[config.mk]
export PLATFORM = ihp-sg13g2
export DESIGN_NAME = seg_display_arbiter
export DESIGN_NICKNAME = d
export VERILOG_FILES = /design/src/rtl/seg_display_arbiter.sv
export SDC_FILE = /design/constraint.sdc
export NUM_CORES = 1
export LEC_CHECK = 0
export BUFFER_PORTS_ARGS = -buffer_cell sg13g2_buf_2
export CAP_MARGIN = 20
export CORE_MARGIN = 22
export CORE_UTILIZATION = 30
export DETAILED_ROUTE_END_ITERATION = 10
export GPL_ROUTABILITY_DRIVEN = 0
export GPL_TIMING_DRIVEN = 0
export SLEW_MARGIN = 20
export SYNTH_ARGS = -nofsm -noshare
export SYNTH_HDL_FRONTEND = slang
export SYNTH_SLANG_ARGS = --single-unit
[constraint.sdc]
create_clock -name clk -period 3.5 [get_ports clk]
set_input_delay 0.35 -clock clk [delete_from_list [all_inputs] [get_ports clk]]
set_output_delay 0.35 -clock clk [all_outputs]
set_load 0.02 [all_outputs]
[src/rtl/seg_display_arbiter.sv]
// rtl/seg_display_arbiter.sv - round-robin owner arbitration for a shared 4-digit hex display
// A granted source keeps the display for at least DWELL_CYCLES clocks to avoid flicker.
module seg_display_arbiter #(
   parameter int unsigned DWELL_CYCLES = 10000,
   parameter logic [15:0] IDLE_VALUE   = 16'h0000
) (
   input  logic        clk,
   input  logic        rst,
   input  logic [2:0]  req,
   input  logic [15:0] data0,
   input  logic [15:0] data1,
   input  logic [15:0] data2,
   output logic [2:0]  grant,
   output logic [15:0] disp_value,
   output logic        blank
);

   typedef enum logic [1:0] {ST_IDLE, ST_SHOW, ST_LINGER} state_t;

   localparam logic [15:0] DWELL_LAST = 16'(DWELL_CYCLES - 1);

   state_t      state_q, state_d;
   logic [1:0]  last_q, last_d;
   logic [15:0] cnt_q, cnt_d;
   logic [2:0]  grant_q, grant_d;
   logic [15:0] disp_q, disp_d;
   logic        blank_q, blank_d;

   logic [1:0]  cand1, cand2;
   logic [1:0]  rr_win, other_win;
   logic        other_req, own_req, dwell_done;
   logic [15:0] cnt_inc;

   function automatic logic [1:0] next3(input logic [1:0] x);
      return (x == 2'd2) ? 2'd0 : x + 2'd1;
   endfunction

   function automatic logic [15:0] src_data(input logic [1:0] idx,
                                            input logic [15:0] d0,
                                            input logic [15:0] d1,
                                            input logic [15:0] d2);
      case (idx)
         2'd0:    return d0;
         2'd1:    return d1;
         default: return d2;
      endcase
   endfunction

   // last_q doubles as the current owner index while a grant is live
   always_comb begin
      cand1      = next3(last_q);
      cand2      = next3(cand1);
      other_req  = req[cand1] | req[cand2];
      other_win  = req[cand1] ? cand1 : cand2;
      rr_win     = other_req ? other_win : last_q;
      own_req    = req[last_q];
      dwell_done = (cnt_q == DWELL_LAST);
      cnt_inc    = dwell_done ? cnt_q : cnt_q + 16'd1;
   end

   always_comb begin
      state_d = state_q;
      last_d  = last_q;
      cnt_d   = cnt_q;
      grant_d = grant_q;
      disp_d  = disp_q;
      blank_d = blank_q;
      case (state_q)
         ST_IDLE: begin
            if (|req) begin
               state_d = ST_SHOW;
               last_d  = rr_win;
               cnt_d   = 16'd0;
               grant_d = 3'(3'b001 << rr_win);
               disp_d  = src_data(rr_win, data0, data1, data2);
               blank_d = 1'b0;
            end
         end
         ST_SHOW, ST_LINGER: begin
            if (dwell_done && other_req) begin
               state_d = ST_SHOW;
               last_d  = other_win;
               cnt_d   = 16'd0;
               grant_d = 3'(3'b001 << other_win);
               disp_d  = src_data(other_win, data0, data1, data2);
               blank_d = 1'b0;
            end else if (own_req) begin
               state_d = ST_SHOW;
               cnt_d   = cnt_inc;
               if (state_q == ST_SHOW) begin
                  disp_d = src_data(last_q, data0, data1, data2);
               end
            end else if (!dwell_done) begin
               state_d = ST_LINGER;
               cnt_d   = cnt_inc;
            end else begin
               state_d = ST_IDLE;
               cnt_d   = 16'd0;
               grant_d = 3'b000;
               disp_d  = IDLE_VALUE;
               blank_d = 1'b1;
            end
         end
         default: begin
            state_d = ST_IDLE;
            cnt_d   = 16'd0;
            grant_d = 3'b000;
            disp_d  = IDLE_VALUE;
            blank_d = 1'b1;
         end
      endcase
   end

   always_ff @(posedge clk or posedge rst) begin
      if (rst) begin
         state_q <= ST_IDLE;
         last_q  <= 2'd2;
         cnt_q   <= 16'd0;
         grant_q <= 3'b000;
         disp_q  <= IDLE_VALUE;
         blank_q <= 1'b1;
      end else begin
         state_q <= state_d;
         last_q  <= last_d;
         cnt_q   <= cnt_d;
         grant_q <= grant_d;
         disp_q  <= disp_d;
         blank_q <= blank_d;
      end
   end

   assign grant      = grant_q;
   assign disp_value = disp_q;
   assign blank      = blank_q;

endmodule

# ---- Word level (Yosys, flattened, before mapping)
# Cells that the tools add are included.
dict set report op_classes {
  n_addsub 3
  order_cmp 3
  n_eq_ne 14
  shift 2
  muxes 43
  bitwise_logic 1
  reduce_logical 11
}
# op n
set ops {}
lappend ops {{2-to-1 mux 16 bit} 10}
lappend ops {{one-hot mux 16 bit (2 select lines)} 5}
lappend ops {{2-to-1 mux 2 bit} 10}
lappend ops {{adder 16 x 1 -> 16 bit, second input constant} 1}
lappend ops {{== test 16 x 14 -> 1 bit, second input constant} 1}
lappend ops {{2-to-1 mux 3 bit} 4}
lappend ops {{< comparator 2 x 3 -> 1 bit, second input constant} 3}
lappend ops {{AND reduction 3 bit} 3}
lappend ops {{== test 2 x 1 -> 1 bit, second input constant} 4}
lappend ops {{logical NOT 2 bit} 4}
lappend ops {{inequality test 4 bit, second input constant} 2}
lappend ops {{one-hot mux 2 bit (2 select lines)} 2}
lappend ops {{2-to-1 mux 1 bit} 7}
lappend ops {{binary-select mux 1 bit (select 2 bit)} 3}
lappend ops {{== test 2 bit, second input constant} 3}
lappend ops {{inequality test 3 bit, second input constant} 2}
lappend ops {{one-hot mux 3 bit (2 select lines)} 1}
lappend ops {{<< shifter 1 x 2 -> 3 bit, first input constant} 2}
lappend ops {{adder 2 x 1 -> 2 bit, second input constant} 2}
lappend ops {{inequality test 2 bit, second input constant} 2}
lappend ops {{OR reduction 3 bit} 1}
lappend ops {{one-hot mux 1 bit (2 select lines)} 1}
lappend ops {{nonzero test 2 bit} 1}
lappend ops {{OR reduction 2 bit} 1}
lappend ops {{2 further kinds} 2}
dict set report totals {
  regBits 40
  in_bits 53
  output_inout_bits 20
  word_cells 83
}

# ---- Logic depth before layout (Yosys ltp)
# Gate-level depths: netlist of the first run.
dict set report depth {
  word_depth 12
  depth_mapped 12
}

# ---- Worst setup path after synthesis of the first run
# No wires, ideal clock.
dict set report synth_path {
  path_kind {input to register}
  from {in req[0]}
  to {reg disp_q[0] (netlist: disp_value[0])}
  setup_ns 0.122
  arrival_ns 1.484
  required_ns 3.378
  path_slack_ns 1.894
  stages 10
  path_buffers 4
  path_cell_list {buf_2 or3_1 o21ai_1 buf_2 nand2_1 and3_1 o21ai_1 buf_4 buf_4 mux2_1}
}
dict set report synth_via {
  elab_chain_cells 8
  word_cells_on_any_way 25
}
# element line_no
set synth_rtl {}
lappend synth_rtl {{start: declaration} 9} ;# input logic [2:0] req,
lappend synth_rtl {{binary-select mux 1 bit (select 2 bit) (on tied branches)} {53, 54}}
lappend synth_rtl {{2-to-1 mux 1 bit (on tied branches)} {53, 54}}
lappend synth_rtl {{2-to-1 mux 2 bit / bitwise OR 1 bit (equally long branches)} {54, 53}}
lappend synth_rtl {{2-to-1 mux 2 bit} 55} ;# rr_win = other_req ? other_win : last_q;
lappend synth_rtl {{== test 2 x 1 -> 1 bit / logical NOT 2 bit (equally long branches)} 42} ;# case (idx)
lappend synth_rtl {{one-hot mux 16 bit (2 select lines)} 42}
lappend synth_rtl {{2-to-1 mux 16 bit} 70} ;# if (|req) begin
lappend synth_rtl {{one-hot mux 16 bit (2 select lines)} 68} ;# case (state_q)
lappend synth_rtl {{end signal: assignment} 127} ;# disp_q <= disp_d;
lappend synth_rtl {{end: declaration} 26} ;# logic [15:0] disp_q, disp_d;
# Several ways; a longest one is shown, not always the timed one. The select of a mux whose other input is x is not followed.
# A chain may end at the register's enable or synchronous reset.

# ---- Worst setup path after layout of the first run
dict set report layout_path {
  from {reg cnt_q[0]}
  to {reg disp_q[1] (netlist: disp_value[1])}
}
dict set report layout_via {
  elab_chain_cells 4
  word_cells_on_any_way 7
}
# element line_no
set layout_rtl {}
lappend layout_rtl {{start: declaration} 24} ;# logic [15:0] cnt_q, cnt_d;
lappend layout_rtl {{start signal: assignment} 125} ;# cnt_q <= cnt_d;
lappend layout_rtl {{== test 16 x 14 -> 1 bit (*)} 57} ;# dwell_done = (cnt_q == DWELL_LAST);
lappend layout_rtl {{logical AND 1 bit} 80} ;# if (dwell_done && other_req) begin
lappend layout_rtl {{inequality test 4 bit (no line) / 2-to-1 mux 16 bit (equally long branches)} n/a}
lappend layout_rtl {{AND reduction 3 bit (no line) / one-hot mux 16 bit (2 select lines) (equally long branches)} n/a}
# Mark *: on every way between the ends. The rest lies on a longest branch, timed or not.

==> results of run 1 <==
sequential cells by signal (all words and copies together) (netlist names):
signal,flops
cnt_q,16
disp_value,16
grant,3
last_q,2
state_q,2
blank,1
logic make-up after synthesis:
kind of cell	after synthesis	synth area share, %
XOR/XNOR	4	0.877
AO/OA/AOI/OAI	147	22.5
buffers and inverters	78	10.5
flip-flops	40	29.6
AND/OR/NAND/NOR	204	28.3
multiplexers	30	8.23
worst max-delay path, cell delays in order (launching register included):
cell	delay, ns
sg13g2_dfrbpq_1	0.18
sg13g2_buf_8	0.08
sg13g2_nand4_1	0.10
sg13g2_buf_4	0.12
sg13g2_or4_1	0.19
sg13g2_buf_4	0.10
sg13g2_buf_16	0.07
sg13g2_buf_1	0.16
sg13g2_or3_1	0.20
sg13g2_buf_8	0.09
sg13g2_buf_1	0.19
sg13g2_buf_16	0.13
sg13g2_buf_1	0.17
sg13g2_a221oi_1	0.18
sg13g2_nand4_1	0.12
sg13g2_mux2_1	0.14
how the worst max path moves through the flow:
stage | slack, ns | endpoint | cells past startpoint | from
floorplan | 1.89 | disp_value[0] | 10 | req[0]
global placement | 1.63 | disp_value[10] | 9 | req[0]
detailed placement | 1.06 | disp_value[1] | 14 | req[0]
CTS | 1.16 | disp_value[1] | 15 | cnt_q[0]
global route | 1.02 | disp_value[1] | 15 | cnt_q[0]
finish | 1.15 | disp_value[1] | 15 | cnt_q[0]
cell type report:
class / count / share of cell area (%)
multi-input cells: 385 / 51.0
flip-flops and latches: 40 / 25.3
repair buffers: 111 / 12.0
plain buffers: 52 / 7.13
clock buffers: 9 / 2.74
inverters: 26 / 1.85
metal layers:
metal	vias up	part of all wire, %	GRT usage (%)
Metal5	-	0.27	0
Metal4	12	7.5	0.404
Metal3	260	41	10.3
Metal2	1991	51	18.2
Metal1	2057	-	-
where the power goes:
part	internal [mW]	switching (mW)	total, mW
logic	0.632	0.843	1.48
clock network	0.189	0.129	0.319
registers	0.814	0.0355	0.850
total	1.64	1.01	2.64
metrics by stage:
stage	setup slack (ns)	power, mW
after floorplan	1.89	1.85
after global placement	1.63	2.19
after detailed placement	1.06	2.31
after CTS	1.16	2.64
after global routing	1.02	2.81
final	1.15	2.64
synthesized netlist by cell type (14+ instances only):
cell type and number:
sg13g2_nor2_1 33, sg13g2_a21oi_1 35, sg13g2_nand4_1 21, sg13g2_inv_1 25
sg13g2_nand3_1 26, sg13g2_buf_2 21, sg13g2_o21ai_1 70, sg13g2_dfrbpq_1 40
sg13g2_nand2b_1 29, sg13g2_buf_1 23, sg13g2_nor3_1 23, sg13g2_a21o_1 20
sg13g2_mux2_1 30, sg13g2_nand2_1 22, sg13g2_and2_1 14
==> run_results.csv, run 1 <==
group,metric,value,unit
finish,finish.net_count,678,
worst_setup_path,worst-setup-path-type,"register to register",
routing,post_drt_via_cell_ratio,6.93,
power,power.density,341,nW/um^2
finish,finish.instance_area,7760,um^2
synth,post_synth_inst_count,503,
cts,setup_fix_buffers_added_after_clock_tree_synthesis,0,
floorplan,dieArea,37100,um^2
worst_setup_path,critPathCaptureType,"register",
synth,synthesis.nets,556,
worst_setup_path,timing.reg2reg.setup_slack,1.15,ns
synth,synth_cell_type_count,33,
cts,clkSinkCount,40,
global_route,grtUsageTotal,6.98,%
routing,remaining_drc_errors,0,
sta,finalSetupViolCount,0,
global_route,grt_max_degree,9,
run_status,status,"complete, no violations",
cts,cts_buffer_depth,2,
cts,cts_hold_buf,0,
worst_setup_path,worst-endpoint-arrival,2.41,ns
synth,netlist.area_leader.share,29.6,%
finish,total_area_of_multi_input_combinational_cells,3960,um^2
synth,synth_top_area_cell,"sg13g2_dfrbpq_1",
worst_setup_path,path_max_fanout,8,
synth,syn_avg_cell_area,13.2,um^2
finish,synthToLayoutAreaGrowth,17.3,%
cts,root_buffer,"sg13g2_buf_8",
finish,nFillCells,1464,
floorplan,io_pins,73,
cts,clkSlewWorstSetupHoldPaths,0.03,ns
finish,layout.cells.most_common_list,"sg13g2_buf_2 (90), sg13g2_o21ai_1 (70), sg13g2_buf_1 (65)",
routing,num_vias,4320,
routing,postRouteWirelength,19200,um
sta,skew,0.00701,ns
place,dp.final_hpwl,15300,um
floorplan,dieHeight,193,um
worst_setup_path,cp-start-kind,"register",
flow_run,timing.max_cap.violations,0,
floorplan,row_count,39,
finish,final_layout_size_suffix_gt1_share,18.1,%
synth,ys_seq_elements,40,
cts,clkLatencyLatePin,0.18,ns
worst_setup_path,worstPathRequired,3.56,ns
routing,drt_iter0_markers,408,
routing,routed_wire_length_per_instance,30.8,um
routing,drt_pre_antenna_iters,5,
sta,totalNegativeSetupSlack,0,ns
global_route,grt_overflow_total,0,
worst_setup_path,critical_path.reg2reg.endpoint,"disp_value[1]",
sta,fin_crit,2.35,ns
global_route,wire_length_of_the_first_global_routing_pass,29000,um
synth,synth.cell_area,6620,um^2
synth,synth_top_cells_by_area,"sg13g2_dfrbpq_1 (30%), sg13g2_o21ai_1 (9.6%), sg13g2_mux2_1 (8.2%), sg13g2_a21oi_1 (4.8%), sg13g2_nand2b_1 (4.0%)",
min_path,hold-path-endpoint,"blank",
sta,worst_slew_margin_rel,83.2,%
place,portBuffers,69,
finish,regArea,1960,um^2
min_path,hold_path_class,"register to register",
synth,synth_seq_area_share,29.6,%
routing,routedLengthmetal2,9740,um
routing,wl_metal4,1450,um
sta,drv_fanout,0,
finish,layout.cells.most_common,"sg13g2_buf_2",
synth,ys_dominant_reg_cell,"sg13g2_dfrbpq_1",
min_path,whs_path_depth,2,
sta,unrepaired_setup_endpoints_after_global_routing,"false",
sta,hold-worst-slack,0.301,ns
sta,timing_worst_slew_pin_value,0.422,ns
power,vdd.ir_drop.worst,0.00421,V
floorplan,core-area,21900,um^2
global_route,vias_in_the_first_global_route,4158,
finish,n_antenna_cell,0,
sta,finalHoldViolations,0,
cts,htree_num_levels,3,
worst_setup_path,worst_r2r_path_depth,15,
synth,yosys_warnings,1,
place,placed_cells,614,
worst_setup_path,regToRegStartpoint,"cnt_q[0]",
floorplan,die_w,193,um
min_path,hold_path_startpoint,"blank",
cts,tritoncts,"built",
sta,timing.fmax,0.426,GHz
sta,period_share,67.1,%
power,power.leakage,913,nW
sta,timing.final.max_slew_violations,0,
floorplan,floorplan.tapcells,0,
global_route,antenna_found_initial,0,
finish,final_core_area_utilization,35.5,%
finish,layout.cells.non_filler,623,
cts,postCtsResizedCells,0,
routing,metal3WireLength,7930,um
cts,cts_made_buffers,9,
floorplan,starting_density,30.3,%
place,post_dp_cell_area,7550,um^2
routing,drtAntennaViolNets,0,
(Power assumes the default switching activity.)
==> run 2: changes to the inputs <==
--- a/config.mk
+++ b/config.mk
@@ -5,6 +5,7 @@
 export SDC_FILE = /design/constraint.sdc
 export NUM_CORES = 1
 export LEC_CHECK = 0
+export ABC_AREA = 1
 export BUFFER_PORTS_ARGS = -buffer_cell sg13g2_buf_2
 export CAP_MARGIN = 20
 export CORE_MARGIN = 22
==> constraint.sdc (replaced) <==
create_clock -name clk -period 2 [get_ports clk]
set_input_delay 0.2 -clock clk [delete_from_list [all_inputs] [get_ports clk]]
set_output_delay 0.2 -clock clk [all_outputs]
set_load 0.02 [all_outputs]
==> run 2 against run 1 <==
Effect of this change:
- maximum frequency up 26%
- synthesized cell count down 8.9%
- critical path depth up 4
- total power up 81%
- critical endpoint is now disp_value[5]
- highest routed layer is now Metal4
- synthesized area down 14%
- routed wire length down 23%
- cell area down 13%
- global-route usage down 0.90 points
- worst setup slack worse by 1.0 ns
==> run_results.csv, run 2 <==
group,metric,value,unit
finish,nFillCells,1260,
synth,synth_top_cells_by_area,"sg13g2_dfrbpq_1 (34%), sg13g2_nand2_1 (11%), sg13g2_nor2b_1 (6.7%), sg13g2_nor2_1 (5.9%), sg13g2_inv_1 (4.9%)",
synth,netlist.area_leader.share,34.4,%
worst_setup_path,crit_buf_inv,9,
power,fin_total_pwr,4.78,mW
sta,timing.fmax,0.537,GHz
floorplan,floorplan.tapcells,0,
sta,totalNegativeSetupSlack,0,ns
finish,finish.instance_area,6720,um^2
finish,total_area_of_multi_input_combinational_cells,3170,um^2
synth,yosys_warnings,1,
routing,post_drt_via_cell_ratio,5.79,
global_route,grtUsageTotal,6.08,%
worst_setup_path,cp-start-kind,"register",
synth,yosysMostFrequentCell,"sg13g2_nand2_1",
global_route,wire_length_of_the_first_global_routing_pass,22600,um
worst_setup_path,worst-endpoint-arrival,1.98,ns
routing,drtAntennaViolNets,0,
cts,cts_made_buffers,9,
cts,cts_buffer_depth,2,
worst_setup_path,crit_path_max_incr_delay,0.22,ns
power,vdd.ir_drop.worst,0.0132,V
worst_setup_path,path_max_fanout,8,
power,power.density,712,nW/um^2
worst_setup_path,worstPathRequired,2.11,ns
global_route,vias_in_the_first_global_route,3355,
synth,post_synth_inst_count,458,
cts,root_buffer,"sg13g2_buf_4",
cts,clkSlewWorstSetupHoldPaths,0.04,ns
floorplan,dieArea,33000,um^2
sta,finalHoldViolations,0,
sta,skew,0.00571,ns
place,post_dp_cell_area,6520,um^2
routing,drt_pre_antenna_iters,4,
min_path,hold_path_class,"input pin to register",
place,portBuffers,72,
synth,yosys-top-cells-count,"sg13g2_nand2_1 (89), sg13g2_inv_1 (51), sg13g2_nor2_1 (46)",
routing,drt_iter0_markers,189,
finish,finish.net_count,619,
finish,regArea,1960,um^2
routing,num_vias,3263,
finish,synthToLayoutAreaGrowth,18.0,%
routing,remaining_drc_errors,0,
floorplan,starting_density,30.5,%
sta,fin_crit,1.86,ns
synth,synth_top_area_cell,"sg13g2_dfrbpq_1",
cts,htree_num_levels,3,
floorplan,core-area,18700,um^2
synth,synth_seq_area_share,34.4,%
routing,routed_wire_length_per_instance,26.1,um
synth,ys_seq_elements,40,
worst_setup_path,critPathCaptureType,"register",
worst_setup_path,slowest_stage,"sg13g2_dfrbpq_2",
sta,worst_slew_margin_rel,87.7,%
power,power.leakage,774,nW
floorplan,dieHeight,182,um
routing,postRouteWirelength,14700,um
synth,synth.cell_area,5700,um^2
place,dp.final_hpwl,11900,um
sta,timing.final.max_slew_violations,0,
cts,cts_hold_buf,0,
synth,ys_dominant_reg_cell,"sg13g2_dfrbpq_1",
finish,final_core_area_utilization,36.0,%
worst_setup_path,cpMostUsedCell,"sg13g2_buf_4",
global_route,grt_overflow_total,0,
worst_setup_path,crit_chain,"inv_4 -> buf_4 -> nor2_2 -> buf_4 -> buf_4 -> nand2_2 -> nand3_1 -> buf_4 -> nand2_2 -> nand3_1 -> buf_8 -> buf_4 -> buf_4 -> buf_4 -> nor2_1 -> nor2_2 -> nand2_1 -> nor2_1 -> nor2_1",
run_status,status,"complete, no violations",
sta,unrepaired_setup_endpoints_after_global_routing,"false",
sta,drv_fanout,0,
finish,final_layout_size_suffix_gt1_share,30.0,%
synth,synthesis.nets,511,
synth,synth_cell_type_count,29,
sta,timing_worst_slew_pin_value,0.309,ns
sta,finalSetupViolCount,0,
cts,clkLatencyLatePin,0.23,ns
finish,layout.cells.most_common,"sg13g2_nand2_1",
worst_setup_path,cpLargestDelayFamily,"buffers and inverters",
worst_setup_path,worst-setup-path-type,"register to register",
global_route,grt_max_degree,9,
cts,tritoncts,"built",
floorplan,die_w,182,um
cts,clkSinkCount,40,
finish,n_antenna_cell,0,
flow_run,timing.max_cap.violations,0,
synth,syn_avg_cell_area,12.4,um^2
global_route,antenna_found_initial,0,
floorplan,io_pins,73,
floorplan,row_count,36,
finish,layout.cells.most_common_list,"sg13g2_nand2_1 (89), sg13g2_buf_2 (80), sg13g2_inv_1 (51)",
sta,period_share,93.2,%
[run 2: cell count changes after synthesis, moves of 18 or more]
cell,change
sg13g2_nand2_2,+19
sg13g2_inv_1,+26
sg13g2_nand2_1,+67
sg13g2_nor2_2,+18
sg13g2_a21o_1,-19
sg13g2_mux2_1,-29
sg13g2_o21ai_1,-53
sg13g2_buf_1,-19
sg13g2_nor2b_1,+36
[run 2: power by group]
| part | switching (mW) | internal (mW) |
|---|---|---|
| clock network | 0.191 | 0.165 |
| logic | 1.57 | 1.26 |
| registers | 0.0976 | 1.50 |
| total | 1.86 | 2.93 |
[run 2: layer usage]
layer / GRT usage [%] / share of wire, % / routed length (um) / vias up
Metal1: - / - / - / 1687
Metal2: 15.0 / 50 / 7420 / 1480
Metal3: 9.77 / 45 / 6600 / 96
Metal4: 0.163 / 4.7 / 688 / 0
Metal5: 0 / 0 / 0 / -
[run 2: cells by family (layout without fill, tap and decap cells)]
family / Yosys count / in the layout / share of synthesized area (%)
buffers and inverters: 72 / 178 / 10.1
XOR/XNOR: 5 / 5 / 1.27
flip-flops: 40 / 40 / 34.4
multiplexers: 1 / 1 / 0.319
AND/OR/NAND/NOR: 289 / 289 / 45.5
AO/OA/AOI/OAI: 51 / 51 / 8.41
[run 2: per-stage QoR]
stage                     hold slack, ns  instances  setup WS, ns
after floorplan                    0.285        458         0.659
after global placement             0.284        530         0.472
after detailed placement           0.287        553        -0.426
after CTS                          0.226        562        0.0200
after global routing               0.236        564        0.0157
final                              0.248        564         0.137
[run 2: final timing paths]
| check | from | endpoint | slack (ns) | cells past startpoint |
|---|---|---|---|---|
| min reg2reg | disp_value[4] | disp_value[4] | 0.30 | 2 |
| min in group asynchronous | rst | grant[1] | 0.37 | 3 |
| min | data2[4] | disp_value[4] | 0.25 | 5 |
| max reg2reg | last_q[1] | disp_value[5] | 0.14 | 19 |
| max in group asynchronous | rst | grant[2] | 1.05 | 5 |
| max | last_q[1] | disp_value[5] | 0.14 | 19 |
[run 2: area by class of cell]
cell class	instances	area share, %
plain buffers	19	4.13
clock buffers	9	1.94
inverters	53	4.40
multi-input cells	346	47.1
repair buffers	97	13.3
flip-flops and latches	40	29.2
[run 2: repair_timing]
item | 4_1_cts | 5_1_grt
setup endpoints to repair | 23 | 16
setup buffers | 0 | 2
cloned | 0 | 0
pin swaps | 1 | 1
gates resized for setup | 10 | 7
[run 2: tightest hold or removal path: cells and delay by family]
kind / cells / cell delay (ns)
buffers and inverters: 1 / 0.06
and+or+nand+nor: 4 / 0.19
==> run 3: changes to the inputs <==
--- a/config.mk
+++ b/config.mk
@@ -9,7 +9,7 @@
 export BUFFER_PORTS_ARGS = -buffer_cell sg13g2_buf_2
 export CAP_MARGIN = 20
 export CORE_MARGIN = 22
-export CORE_UTILIZATION = 30
+export CORE_UTILIZATION = 35
 export DETAILED_ROUTE_END_ITERATION = 10
 export GPL_ROUTABILITY_DRIVEN = 0
 export GPL_TIMING_DRIVEN = 0
==> run 3 against run 2 <==
Effect of this change:
- final cell count up 0.18%
- clock power about the same
- cell area up 0.11%
- highest routed layer unchanged
- clock skew up 0.0019 ns
- total power down 0.79%
- utilization up 6.4 points
- via count down 2.8%
- maximum frequency up 0.63%
- critical path type unchanged
- clock-buffer cell count unchanged
- worst setup slack better by 0.012 ns
- register-to-register slack about the same
- non-clock buffer count up 1
==> run_results.csv, run 3 (same netlist as run 2, synthesis figures left out) <==
group,metric,value,unit
finish,nFillCells,1033,
sta,unrepaired_setup_endpoints_after_global_routing,"false",
global_route,wire_length_of_the_first_global_routing_pass,21400,um
worst_setup_path,cp-start-kind,"register",
flow_run,timing.max_cap.violations,0,
sta,worst_slew_margin_rel,86.9,%
cts,clkSinkCount,40,
finish,finish.instance_area,6730,um^2
worst_setup_path,timing.reg2reg.setup_slack,0.15,ns
finish,layout.cells.most_common,"sg13g2_nand2_1",
cts,clkLatencyLatePin,0.23,ns
floorplan,core-area,15900,um^2
routing,post_drt_via_cell_ratio,5.62,
sta,skew,0.00761,ns
floorplan,io_pins,73,
sta,finalHoldViolations,0,
floorplan,dieArea,29400,um^2
finish,total_area_of_multi_input_combinational_cells,3160,um^2
routing,drt_pre_antenna_iters,5,
sta,timing.final.max_slew_violations,0,
finish,layout.cells.most_common_list,"sg13g2_nand2_1 (89), sg13g2_buf_2 (77), sg13g2_inv_1 (50)",
power,power.density,705,nW/um^2
worst_setup_path,critPathCaptureType,"register",
cts,cts_made_buffers,9,
run_status,status,"complete, no violations",
place,detailedPlace.worstSlack,-0.388,ns
floorplan,row_count,33,
cts,tritoncts,"built",
place,post_dp_cell_area,6520,um^2
worst_setup_path,worst-setup-path-type,"register to register",
routing,routed_wire_length_per_instance,24.6,um
finish,final_layout_size_suffix_gt1_share,29.6,%
floorplan,dieHeight,172,um
global_route,grt_max_degree,9,
worst_setup_path,critical_path.reg2reg.endpoint,"disp_value[13]",
finish,finish.net_count,620,
routing,postRouteWirelength,13900,um
routing,drt_iter0_markers,179,
worst_setup_path,regToRegStartpoint,"last_q[1]",
floorplan,starting_density,35.9,%
global_route,grt_overflow_total,0,
finish,n_antenna_cell,0,
place,portBuffers,72,
global_route,grtUsageTotal,6.59,%
sta,totalNegativeSetupSlack,0,ns
cts,root_buffer,"sg13g2_buf_4",
power,power.leakage,599,nW
sta,finalSetupViolCount,0,
worst_setup_path,worstPathRequired,2.12,ns
cts,cts_buffer_depth,2,
place,dp.final_hpwl,11300,um
min_path,hold_path_startpoint,"data2[10]",
routing,num_vias,3173,
finish,synthToLayoutAreaGrowth,18.2,%
power,vdd.ir_drop.worst,0.00881,V
sta,drv_fanout,0,
worst_setup_path,worst_r2r_path_depth,17,
sta,fin_crit,1.85,ns
sta,postLayoutSetupSlackWorst,0.149,ns
floorplan,die_w,172,um
sta,hold-worst-slack,0.236,ns
worst_setup_path,path_max_fanout,8,
power,fin_total_pwr,4.75,mW
sta,timing.fmax,0.540,GHz
routing,remaining_drc_errors,0,
min_path,whs_path_depth,5,
sta,period_share,92.6,%
finish,regArea,1960,um^2
global_route,antenna_found_initial,0,
min_path,hold-path-endpoint,"disp_value[10]",
sta,timing_worst_slew_pin_value,0.327,ns
cts,clkSlewWorstSetupHoldPaths,0.04,ns
global_route,vias_in_the_first_global_route,3267,
cts,cts_hold_buf,0,
min_path,hold_path_class,"input pin to register",
routing,drtAntennaViolNets,0,
worst_setup_path,worst-endpoint-arrival,1.97,ns
floorplan,floorplan.tapcells,0,
cts,htree_num_levels,3,
==> run 3: changes by cell type in the layout (fill, tap and decap cells not counted) <==
cell	change
sg13g2_buf_1	+3
sg13g2_nor2_1	+1
sg13g2_inv_2	+1
sg13g2_buf_4	+1
sg13g2_inv_1	-1
sg13g2_nor2_2	-1
sg13g2_buf_2	-3
==> run 3: where the power goes <==
| group | internal [mW] | switching (mW) |
|---|---|---|
| Combinational | 1.27 | 1.53 |
| Sequential | 1.50 | 0.0919 |
| Clock | 0.165 | 0.194 |
==> run 3: worst max-delay path, stage by stage, from the launching register on <==
cell and delay [ns]:
sg13g2_dfrbpq_2 0.21, sg13g2_inv_4 0.04, sg13g2_buf_4 0.09, sg13g2_nor2_2 0.05, sg13g2_buf_4 0.10, sg13g2_buf_4 0.12, sg13g2_nand2_2 0.07, sg13g2_nand3_1 0.06
sg13g2_buf_4 0.11, sg13g2_nand2_1 0.06, sg13g2_nand3_1 0.06, sg13g2_nor2_1 0.05, sg13g2_nor2b_2 0.13, sg13g2_buf_4 0.15, sg13g2_buf_1 0.18, sg13g2_nor2b_1 0.08
sg13g2_nor3_2 0.13, sg13g2_nor2b_2 0.04
==> run 3: stage by stage <==
stage | std cells | utilization [%]
global route | 565 | 42.4
floorplan | 458 | -
CTS | 565 | 42.1
detailed placement | 553 | 41.1
finish | 565 | 42.4
global placement | 530 | 40.0
==> run 3: worst max-delay path by stage <==
| stage | start | endpoint | slack, ns | depth (start not counted) |
|---|---|---|---|---|
| after detailed placement | last_q[1] | disp_value[7] | -0.39 | 17 |
| after global routing | last_q[1] | grant[2] | 0.02 | 18 |
| after global placement | last_q[1] | disp_value[13] | 0.48 | 14 |
| final | last_q[1] | disp_value[13] | 0.15 | 17 |
| after CTS | last_q[1] | disp_value[2] | 0.001 | 19 |
| after floorplan | last_q[1] | grant[1] | 0.66 | 13 |
==> run 3: cell type report <==
cell class	count	share of cell area, %
buffer	19	4.13
clock buffer	9	1.94
multi-input combinational	346	47.0
sequential	40	29.1
inverter	53	4.42
timing repair buffer	98	13.4
==> run 3: metal layers <==
layer	GRT usage [%]	vias to the layer above	routed length, um
Metal1	-	1687	-
Metal2	16.6	1409	7310
Metal3	10.3	77	6170
Metal4	0.174	0	391
Metal5	0	-	0
==> run 3: what timing repair did <==
item	4_1_cts	5_1_grt
endpoints found under the setup margin	23	17
pin swaps	1	1
setup buffers	3	0
hold endpoints to repair	0	0
gates resized for setup	7	9
